File: src/rtl/alu_wide_seq.sv
`default_nettype none
// ============================================================================
//  Module      : alu_wide_seq
//  Description : Sequencer that runs 16-bit AND/XOR/SHL/SHR/ADD operations by
//                driving a shared 8-bit combinational ALU once per byte, with
//                an extra carry-fix step for ADD when the low byte carries.
//                Optional macro ALU_WIDE_SEQ_ROTATE_EN adds ROL (101) and
//                ROR (110) built from the ALU shift encodings.
//  Revision    : 1.0 - initial release
// ============================================================================
module alu_wide_seq #(
    parameter logic [2:0] IDLE_OP = 3'b000
) (
    input  logic        clk,
    input  logic        rst_n,
    input  logic        start,
    input  logic [2:0]  wop,
    input  logic [15:0] a,
    input  logic [15:0] b,
    output logic        busy,
    output logic        done,
    output logic [15:0] result,
    output logic        carry,
    output logic        zf,
    output logic [2:0]  alu_op,
    output logic [7:0]  alu_r1,
    output logic [7:0]  alu_r2,
    input  logic [7:0]  alu_out,
    input  logic [1:0]  alu_ovf
);

    // Wide opcodes; the first five also equal the ALU's own encodings.
    localparam logic [2:0] C_OP_AND = 3'b000;
    localparam logic [2:0] C_OP_XOR = 3'b001;
    localparam logic [2:0] C_OP_SHL = 3'b010;
    localparam logic [2:0] C_OP_SHR = 3'b011;
    localparam logic [2:0] C_OP_ADD = 3'b100;
`ifdef ALU_WIDE_SEQ_ROTATE_EN
    localparam logic [2:0] C_OP_ROL = 3'b101;
    localparam logic [2:0] C_OP_ROR = 3'b110;
`endif

    typedef enum logic [2:0] {
        ST_IDLE = 3'd0,
        ST_LO   = 3'd1,
        ST_HI   = 3'd2,
        ST_FIX  = 3'd3,
        ST_FIN  = 3'd4
    } state_t;

    state_t      state_q,  state_d;
    logic [2:0]  wop_q,    wop_d;
    logic [15:0] a_q,      a_d;
    logic [15:0] b_q,      b_d;
    logic [7:0]  lo_q,     lo_d;      // result byte 0 from the LO step
    logic [7:0]  hi_q,     hi_d;      // uncorrected byte 1, input to the FIX step
    logic        lc_q,     lc_d;      // low-byte carry of ADD
    logic        hc_q,     hc_d;      // high-byte carry of ADD
    logic [15:0] result_q, result_d;
    logic        carry_q,  carry_d;
    logic        zf_q,     zf_d;

    logic        w_is_add;
    logic        w_supported;
    logic        w_update;
    logic [15:0] w_fin_word;
    logic        w_fin_carry;

    // Only bit 0 of the ALU overflow carries information (max sum 9'h1FE).
    logic        w_unused_ovf;
    assign w_unused_ovf = alu_ovf[1];

    assign w_is_add = (wop_q == C_OP_ADD);

    // Opcodes this build knows how to sequence; anything else yields zero.
    always_comb begin
        w_supported = (wop_q <= C_OP_ADD);
`ifdef ALU_WIDE_SEQ_ROTATE_EN
        if ((wop_q == C_OP_ROL) || (wop_q == C_OP_ROR)) begin
            w_supported = 1'b1;
        end
`endif
    end

    // ALU drive: purely a function of the current step and latched operands.
    always_comb begin
        alu_op = IDLE_OP;
        alu_r1 = 8'h00;
        alu_r2 = 8'h00;
        case (state_q)
            ST_LO: begin
                case (wop_q)
                    C_OP_AND, C_OP_XOR, C_OP_ADD: begin
                        alu_op = wop_q;
                        alu_r1 = a_q[7:0];
                        alu_r2 = b_q[7:0];
                    end
                    C_OP_SHL: begin
                        // Zero shifts into bit 0.
                        alu_op = C_OP_SHL;
                        alu_r1 = 8'h00;
                        alu_r2 = a_q[7:0];
                    end
                    C_OP_SHR: begin
                        // A[8] shifts into bit 7 of the low byte.
                        alu_op = C_OP_SHR;
                        alu_r1 = a_q[15:8];
                        alu_r2 = a_q[7:0];
                    end
`ifdef ALU_WIDE_SEQ_ROTATE_EN
                    C_OP_ROL: begin
                        // A[15] wraps around into bit 0.
                        alu_op = C_OP_SHL;
                        alu_r1 = a_q[15:8];
                        alu_r2 = a_q[7:0];
                    end
                    C_OP_ROR: begin
                        alu_op = C_OP_SHR;
                        alu_r1 = a_q[15:8];
                        alu_r2 = a_q[7:0];
                    end
`endif
                    default: begin
                        alu_op = wop_q;
                    end
                endcase
            end
            ST_HI: begin
                case (wop_q)
                    C_OP_AND, C_OP_XOR, C_OP_ADD: begin
                        alu_op = wop_q;
                        alu_r1 = a_q[15:8];
                        alu_r2 = b_q[15:8];
                    end
                    C_OP_SHL: begin
                        // A[7] shifts into bit 8.
                        alu_op = C_OP_SHL;
                        alu_r1 = a_q[7:0];
                        alu_r2 = a_q[15:8];
                    end
                    C_OP_SHR: begin
                        // Zero shifts into bit 15.
                        alu_op = C_OP_SHR;
                        alu_r1 = 8'h00;
                        alu_r2 = a_q[15:8];
                    end
`ifdef ALU_WIDE_SEQ_ROTATE_EN
                    C_OP_ROL: begin
                        alu_op = C_OP_SHL;
                        alu_r1 = a_q[7:0];
                        alu_r2 = a_q[15:8];
                    end
                    C_OP_ROR: begin
                        // A[0] wraps around into bit 15.
                        alu_op = C_OP_SHR;
                        alu_r1 = a_q[7:0];
                        alu_r2 = a_q[15:8];
                    end
`endif
                    default: begin
                        alu_op = wop_q;
                    end
                endcase
            end
            ST_FIX: begin
                // Propagate the low-byte carry into byte 1.
                alu_op = C_OP_ADD;
                alu_r1 = hi_q;
                alu_r2 = 8'h01;
            end
            default: begin
                alu_op = IDLE_OP;
            end
        endcase
    end

    // Next-state and datapath update for each sequencing step.
    always_comb begin
        state_d     = state_q;
        wop_d       = wop_q;
        a_d         = a_q;
        b_d         = b_q;
        lo_d        = lo_q;
        hi_d        = hi_q;
        lc_d        = lc_q;
        hc_d        = hc_q;
        result_d    = result_q;
        carry_d     = carry_q;
        zf_d        = zf_q;
        w_update    = 1'b0;
        w_fin_word  = {alu_out, lo_q};
        w_fin_carry = 1'b0;

        case (state_q)
            ST_IDLE: begin
                if (start) begin
                    wop_d   = wop;
                    a_d     = a;
                    b_d     = b;
                    lc_d    = 1'b0;
                    hc_d    = 1'b0;
                    state_d = ST_LO;
                end
            end
            ST_LO: begin
                lo_d    = alu_out;
                lc_d    = w_is_add & alu_ovf[0];
                state_d = ST_HI;
            end
            ST_HI: begin
                hi_d = alu_out;
                hc_d = w_is_add & alu_ovf[0];
                if (w_is_add && lc_q) begin
                    state_d = ST_FIX;
                end else begin
                    w_update    = 1'b1;
                    w_fin_carry = w_is_add & alu_ovf[0];
                    state_d     = ST_FIN;
                end
            end
            ST_FIX: begin
                // hc and fc are mutually exclusive, so OR gives the true carry.
                w_update    = 1'b1;
                w_fin_carry = hc_q | alu_ovf[0];
                state_d     = ST_FIN;
            end
            ST_FIN: begin
                state_d = ST_IDLE;
            end
            default: begin
                state_d = ST_IDLE;
            end
        endcase

        // Publish the final word so it is already valid in the DONE cycle.
        if (w_update) begin
            if (w_supported) begin
                result_d = w_fin_word;
                carry_d  = w_fin_carry;
                zf_d     = (w_fin_word == 16'h0000);
            end else begin
                result_d = 16'h0000;
                carry_d  = 1'b0;
                zf_d     = 1'b1;
            end
        end
    end

    // State and datapath registers; reset aborts any operation in flight.
    always_ff @(posedge clk or negedge rst_n) begin
        if (!rst_n) begin
            state_q  <= ST_IDLE;
            wop_q    <= 3'b000;
            a_q      <= 16'h0000;
            b_q      <= 16'h0000;
            lo_q     <= 8'h00;
            hi_q     <= 8'h00;
            lc_q     <= 1'b0;
            hc_q     <= 1'b0;
            result_q <= 16'h0000;
            carry_q  <= 1'b0;
            zf_q     <= 1'b0;
        end else begin
            state_q  <= state_d;
            wop_q    <= wop_d;
            a_q      <= a_d;
            b_q      <= b_d;
            lo_q     <= lo_d;
            hi_q     <= hi_d;
            lc_q     <= lc_d;
            hc_q     <= hc_d;
            result_q <= result_d;
            carry_q  <= carry_d;
            zf_q     <= zf_d;
        end
    end

    assign busy   = (state_q != ST_IDLE);
    assign done   = (state_q == ST_FIN);
    assign result = result_q;
    assign carry  = carry_q;
    assign zf     = zf_q;

endmodule
`default_nettype wire

File: config.mk
export PLATFORM = ihp-sg13g2
export DESIGN_NAME = alu_wide_seq
export DESIGN_NICKNAME = d
export VERILOG_FILES = /design/src/rtl/alu_wide_seq.sv
export SDC_FILE = /design/constraint.sdc
export NUM_CORES = 1
export LEC_CHECK = 0
export ABC_CLOCK_PERIOD_IN_PS = 2400
export BUFFER_PORTS_ARGS = -buffer_cell sg13g2_buf_2
export CORE_UTILIZATION = 40
export CTS_CLUSTER_DIAMETER = 150
export DETAILED_ROUTE_END_ITERATION = 12
export GPL_TIMING_DRIVEN = 0
export SETUP_SLACK_MARGIN = 0.3
export SYNTH_ARGS = -nofsm -noshare
export SYNTH_HDL_FRONTEND = slang
export SYNTH_SLANG_ARGS = --single-unit
File: constraint.sdc
create_clock -name clk -period 2.4 [get_ports clk]
set_input_delay 0.36 -clock clk [delete_from_list [all_inputs] [get_ports clk]]
set_output_delay 0.36 -clock clk [all_outputs]
set_load 0.01 [all_outputs]
==> summary.txt, run 1 <==
Place
  – Final RePlAce weighted congestion: 0.508
  – Pre-CTS WS: 587 ps
  – DP HPWL: roughly 11 mm
  – Post-DP Area: roughly 7300 µm²
  – I/O Buffers: 85

Clock tree
  – CTS tree: done
  – # hold bufs at CTS: 0
  – CTS Buf Count: 17
  – Clock latency at the later pin of the worst-skew pair: about 330 ps
  – CTS clk-pin slew, worst paths: 30 ps
  – Num Clock Sinks: 74
  – Root Buffer: buf_4
  – Clock tree buffer depth: 2
  – Max H-tree Level: 4

Die
  – Core Footprint: about 15000 µm²
  – Die ar.: around 26000 µm²
  – Die height: about 160 µm
  – Die Wd: between 150 and 200 µm
  – Row cnt: 32
  – I/O pin count: 87
  – Initial core utilization: 0.417
  – Tap cells: 0

Setup path
  – Crit end category: output pin
  – Flop2flop setup slack: 810 ps
  – Critical path class: reg -> out
  – Worst r2r src: state_q[0]$_DFFE_PN0P_
  – Crit-path max FO: 8
  – Worst r2r path cells: 7
  – Reg2reg end: b_q[12]$_DFFE_PN0P_
  – Startpoint Class: register
  – CP Data Arrival Time: 1600 ps
  – Worst Path Required: slightly above 2000 ps

Synthesis
  – Mapped cell area: between 6000 and 7000 µm²
  – Post-synth top flop: dfrbpq_1
  – Yosys cell types: 30
  – Mapped Nets: 371
  – Avg Cell Area, Syn: 19.6 µm²
  – Yosys warnings: 1
  – Seq/Total Area, Yosys: 0.574
  – Synth Register Bits: 74
  – Mapped Cells: roughly 320

Timing
  – RSZ-0062 raised after global routing: false
  – Final worst slack: about 440 ps
  – Final Max Slew Viols: 0
  – Setup total negative slack: 0 ps
  – Worst-Margin Slew: roughly 420 ps
  – Fin crit share: 0.816
  – Max-fanout violation count: 1
  – Worst slew margin: 0.831
  – Final hold violation count: 0
  – Minimum clock period: between 1500 and 2000 ps
  – Hold WS: approximately 210 ps
  – Clk_skew: between 3 and 4 ps
  – Endpoints failing setup: 0
  – Highest Clock Rate: about 510 MHz

Cells and area
  – Final Net Count: 505
  – Fill cells: 877
  – Area Growth Syn to Fin: 22.4%
  – ANT cells: 0
  – Final Cell Area: 7730 µm²
  – Fraction of layout cells with a size suffix above 1: 0.286

Run
  – Max-Cap Viols: 0

Power
  – VDD IR-drop max: roughly 0.015 V
  – Pleak: about 500 nW
  – Overall Power: between 5 and 6 mW
  – Pwr/cell area: between 600 and 700 nW/µm²

Drt
  – Via count: between 2k and 3k
  – WL per Instance: slightly above 30 µm
  – Vias per inst: approximately 6.3
  – Metal2 WL: ~7.5 mm
  – ANT nets after route: 0
  – Drt initial violations: 166
  – DRC viols: 0
  – Length of the first detailed-routing pass in iterations: 4
  – DR WL Metal3: ~6.4 mm
  – WL final: 14.3 mm
  – DR WL Metal4: around 400 µm

Worst hold path
  – Worst hold stages: 3
  – Min-delay worst type: in -> reg
  – Hold path endpoint: lo_q[7]$_DFFE_PN0P_
  – HP Start: alu_out[7]

Status
  – Status: finished, violations left
  – Violated checks: max-fanout violations

GRT
  – First-pass GRT wire length: 22.0 mm
  – Initial antenna violation count: 0
  – Largest net degree at the start of global routing: 17
  – GR Overflow Total: 0
  – Gr usage total: 0.0770
  – Number of global-route vias before repair: 3195
[synth_stat cells (2+ instances only)]
cell type	instances	area (µm²)
a21o_1	18	229
a21oi_1	2	18.1
a21oi_2	2	29.0
a221oi_1	2	29.0
a22oi_1	16	174
buf_1	4	29.0
buf_2	3	27.2
buf_4	6	87.1
buf_8	3	70.8
dfrbpq_1	74	3630
inv_1	23	125
mux2_1	34	617
nand2_1	34	247
nand2_2	2	21.8
nand2b_1	2	18.1
nand3_1	13	118
nor2_1	5	36.3
nor2_2	4	43.5
nor2b_1	2	18.1
nor3_1	17	154
nor3_2	4	65.3
nor4_1	4	43.5
nor4_2	2	43.5
o21ai_1	40	363
or2_1	2	18.1
[placed cells by master, fill, tap and decap left out, types with 13 or more instances in the layout]
master	count
nand2_1	34
inv_1	29
mux2_1	34
a21o_1	18
o21ai_1	40
buf_8	19
buf_2	89
nand3_1	13
nor3_1	17
buf_1	33
dfrbpq_1	74
a22oi_1	16
[stage by stage]
stage / instances / util
after floorplan: 323 / -
after global placement: 408 / 0.468
after detailed placement: 436 / 0.481
after CTS: 461 / 0.510
after global routing: 461 / 0.510
final: 461 / 0.510
[worst max-delay path by stage]
stage | start | depth (start not counted) | slack [ps] | endpoint
6_report | wop_q[2]$_DFFE_PN0P_ | 9 | 440 | alu_r1[1]
5_1_grt | wop_q[2]$_DFFE_PN0P_ | 9 | 310 | alu_r1[1]
4_1_cts | wop_q[2]$_DFFE_PN0P_ | 9 | 350 | alu_r1[1]
3_5_place_dp | wop_q[2]$_DFFE_PN0P_ | 9 | 590 | alu_r2[0]
3_3_place_gp | rst_n | 1 | 860 | wop_q[2]$_DFFE_PN0P_
2_1_floorplan | state_q[0]$_DFFE_PN0P_ | 6 | 1160 | alu_r1[2]
[sequential cells by signal, summed over array words and instances, names as in the netlist]
register / cells
a_q: 16
wop_q: 3
lc_q: 1
hi_q: 8
hc_q: 1
result: 16
state_q: 3
carry: 1
b_q: 16
zf: 1
lo_q: 8
[logic make-up (layout without fill, tap and decap cells)]
family	count (synthesis)	count (layout)	share of synthesized area
and+or+nand+nor	94	94	0.137
DFF	74	74	0.574
AOI/OAI and AO/OA	80	80	0.133
muxes	35	35	0.101
buffers and inverters	40	178	0.0549
[critical path, cell delays in order, from the launching register on]
cell	delay [ps]
dfrbpq_1	180
buf_8	80
buf_2	110
a21o_1	150
nor3_2	130
buf_2	130
buf_1	200
o21ai_1	120
nand3_1	80
buf_2	100
[where the power goes]
group	switching [mW]	internal [mW]
combinational	0.792	0.762
sequential	0.231	2.46
clock	0.332	0.509
[routing by layer]
layer / global-route usage / vias up / part of all wire
Metal1: - / 1473 / -
Metal2: 0.194 / 1388 / 0.52
Metal3: 0.122 / 49 / 0.45
Metal4: 0.000876 / 0 / 0.028
Metal5: 0 / - / 0
[timing repair]
item / 4_1_cts / 5_1_grt
resized for setup: 0 / 1
pin swaps: 2 / 0
setup buffers: 2 / 0
endpoints found under the setup margin: 9 / 10
[cell type report]
cell class / count / area (µm²) / area share
sequential: 74 / 3630 / 0.469
inverter: 24 / 132 / 0.0171
multi-input combinational: 209 / 2340 / 0.303
buffer: 16 / 214 / 0.0277
timing repair buffer: 115 / 991 / 0.128
clock inverter: 6 / 32.7 / 0.00422
clock buffer: 17 / 392 / 0.0507
(Power assumes the default switching activity.)
==> run 2, diff against run 1 <==
Settings changed: ABC_AREA from default to 1, ABC_CLOCK_PERIOD_IN_PS 2400 to 1580, PLACE_DENSITY from default to 0.65.
Clock period 2.4 ns to 1.58 ns, I/O delays scaled along.
==> summary.txt, run 2 <==
Status
  – Status: finished, violations left
  – Violated checks: max-fanout violations, negative setup slack

Clock tree
  – CTS tree: done
  – Num Clock Sinks: between 70 and 80
  – CTS Buf Count: 17
  – Clock tree buffer depth: 2
  – Clock latency at the later pin of the worst-skew pair: ~330 ps
  – # hold bufs at CTS: 0
  – Max H-tree Level: 4
  – CTS clk-pin slew, worst paths: 40 ps
  – Root Buffer: buf_4

Drt
  – Via count: about 3.7k
  – ANT nets after route: 0
  – DRC viols: 0
  – WL per Instance: ~30 µm
  – Length of the first detailed-routing pass in iterations: 5
  – WL final: 18.2 mm
  – Vias per inst: between 6 and 7
  – Drt initial violations: 281

Power
  – Net Sw Frac: 0.292
  – Seq pwr share: 0.451
  – Sw power: 2.68 mW
  – Pleak: between 400 and 500 nW
  – P_int: about 6.5 mW
  – Logic gate share of total power: 0.407
  – Pwr/cell area: 978 nW/µm²
  – Clock share of power: 0.142
  – VDD IR-drop max: between 0.015 and 0.02 V

Place
  – Pre-CTS WS: -136 ps
  – I/O Buffers: 85
  – Post-DP Area: between 7000 and 8000 µm²
  – DP HPWL: between 10 and 15 mm
  – Final RePlAce weighted congestion: between 0.5 and 0.6
  – Inst Count DP: 514

Synthesis
  – Yosys cell types: 21
  – Yosys top cell by area: dfrbpq_1
  – Commonest cells post-synth: 74 x dfrbpq_1, 70 x nand2_1, 61 x nand3_1
  – Avg Cell Area, Syn: around 17 µm²
  – Mapped cell area: roughly 6500 µm²
  – Synth Register Bits: 74
  – Seq/Total Area, Yosys: 0.561
  – Count leader, synth: dfrbpq_1
  – Synth top area cells: dfrbpq_1 56%, nand3_1 8.6%, nand2_1 7.9%
  – Post-synth top area share: 0.561
  – Mapped Cells: approximately 400
  – Mapped Nets: 438
  – Post-synth top flop: dfrbpq_1
  – Yosys warnings: 1

GRT
  – Number of global-route vias before repair: between 3k and 4k
  – First-pass GRT wire length: between 20 and 30 mm
  – GR Overflow Total: 0
  – Largest net degree at the start of global routing: 17
  – Gr usage total: 0.0925
  – Initial antenna violation count: 0

Timing
  – Max-fanout violation count: 1
  – Worst-Margin Slew: 292 ps
  – Highest Clock Rate: approximately 620 MHz
  – Endpoints failing setup: 2
  – Clk_skew: ~5.0 ps
  – Final worst slack: -25.8 ps
  – Worst slew margin: 0.884
  – RSZ-0062 raised after global routing: true
  – Fin crit share: 1.02
  – Final hold violation count: 0
  – Final Max Slew Viols: 0
  – Minimum clock period: 1610 ps

Setup path
  – Crit-path max FO: 8
  – Crit end category: output pin
  – Worst r2r path cells: 20
  – Critical path class: reg -> out
  – CP Data Arrival Time: ~1400 ps
  – Worst Path Required: approximately 1300 ps
  – Startpoint Class: register

Run
  – Max-Cap Viols: 0

Worst hold path
  – Min-delay worst type: in -> reg
  – Worst hold stages: 3

Die
  – Die Wd: approximately 160 µm
  – I/O pin count: a little under 90
  – Row cnt: 33
  – Initial core utilization: 0.409
  – Die height: 162 µm
  – Die ar.: 26300 µm²
  – Core Footprint: about 16000 µm²
  – Tap cells: 0

Cells and area
  – ANT cells: 0
  – Layout Cells excl Fill: ~600
  – Area Growth Syn to Fin: 44.9%
  – Final Cell Area: 9370 µm²
  – Commonest non-fill, non-tap cell in the layout: buf_2
  – Final Net Count: ~650
  – Fraction of layout cells with a size suffix above 1: 0.332
  – Most frequent cells in the layout: 101 x buf_2, 68 x dfrbpq_1, 66 x buf_1, 61 x nand3_1, 60 x nand2_1
[run 2: cell types whose count changed after synthesis, sizes merged, moves of 3 or more]
cell / change
mux2: -11
nor2: +28
a21o: -18
inv: +6
nand3: +48
buf: +3
nor4: -6
nand2: +38
a21oi: +8
nor3: -20
o21ai: -5
[run 2: path summary, 6_finish.rpt]
check	slack, ps	startpoint	end
min in group asynchronous	480	rst_n	hi_q[4]$_DFFE_PN0P_
hold / removal	80	alu_out[6]	result[14]$_DFFE_PN0P_
hold reg to reg	290	hi_q[7]$_DFFE_PN0P_	hi_q[7]$_DFFE_PN0P_
max in group asynchronous	740	rst_n	b_q[12]$_DFFE_PN0P_
setup / recovery	-30	state_q[0]$_DFFE_PN0P_	alu_r2[7]
setup reg to reg	10	state_q[0]$_DFFE_PN0P_	hi_q[1]$_DFFE_PN0P_
[run 2: power by group through the flow]
stage / clock network, mW / registers, mW / logic (mW)
floorplan: 0 / 4.03 / 1.39
global placement: 0 / 4.11 / 2.17
detailed placement: 0 / 4.13 / 2.37
CTS: 1.31 / 4.12 / 3.43
global route: 1.40 / 4.21 / 4.00
finish: 1.30 / 4.14 / 3.73
[run 2: what timing repair did]
action                     CTS  global route
gates resized for setup    116            33
setup buffers               57             8
setup endpoints to repair   55            64
pin swaps                   24            21
[run 2: cell type report]
cell class	instances	area, µm²
fill	816	6430
sequential	74	3640
multi-input combinational	267	2580
timing repair buffer	189	2160
clock buffer	17	392
buffer	19	370
inverter	30	205
clock inverter	6	32.7
[run 2: cell families (layout without fill, tap and decap cells)]
logic type,Yosys count,count (layout),synth area share
flops,74,74,0.561
buf+inv,49,261,0.0516
simple gates,179,179,0.226
compound gates,64,64,0.0945
mux,24,24,0.0673
[run 2: worst max-delay path, stage by stage (launching register included)]
cell,delay [ps]
dfrbpq_2,200
nor2_2,80
nand2_2,70
buf_1,90
buf_8,100
buf_1,90
buf_8,80
buf_8,80
o21ai_1,120
buf_2,120
[run 2: metrics by stage]
stage / hold WS (ps) / util / total power [mW] / TNS (ps)
after global placement: 280 / 0.458 / 6.28 / 0
after global routing: 56.4 / 0.593 / 9.62 / -1190
final: 80.7 / 0.593 / 9.17 / -31.5
after detailed placement: 288 / 0.476 / 6.50 / -944
after floorplan: 268 / - / 5.42 / 0
after CTS: 68.9 / 0.580 / 8.87 / 0
[run 2: metal layers]
metal	part of all wire	global-route usage	wire (µm)	up-vias
Metal5	0.0029	0.000811	52	-
Metal4	0.088	0.0141	1610	6
Metal3	0.41	0.135	7540	214
Metal2	0.49	0.233	9010	1660
Metal1	-	-	-	1803
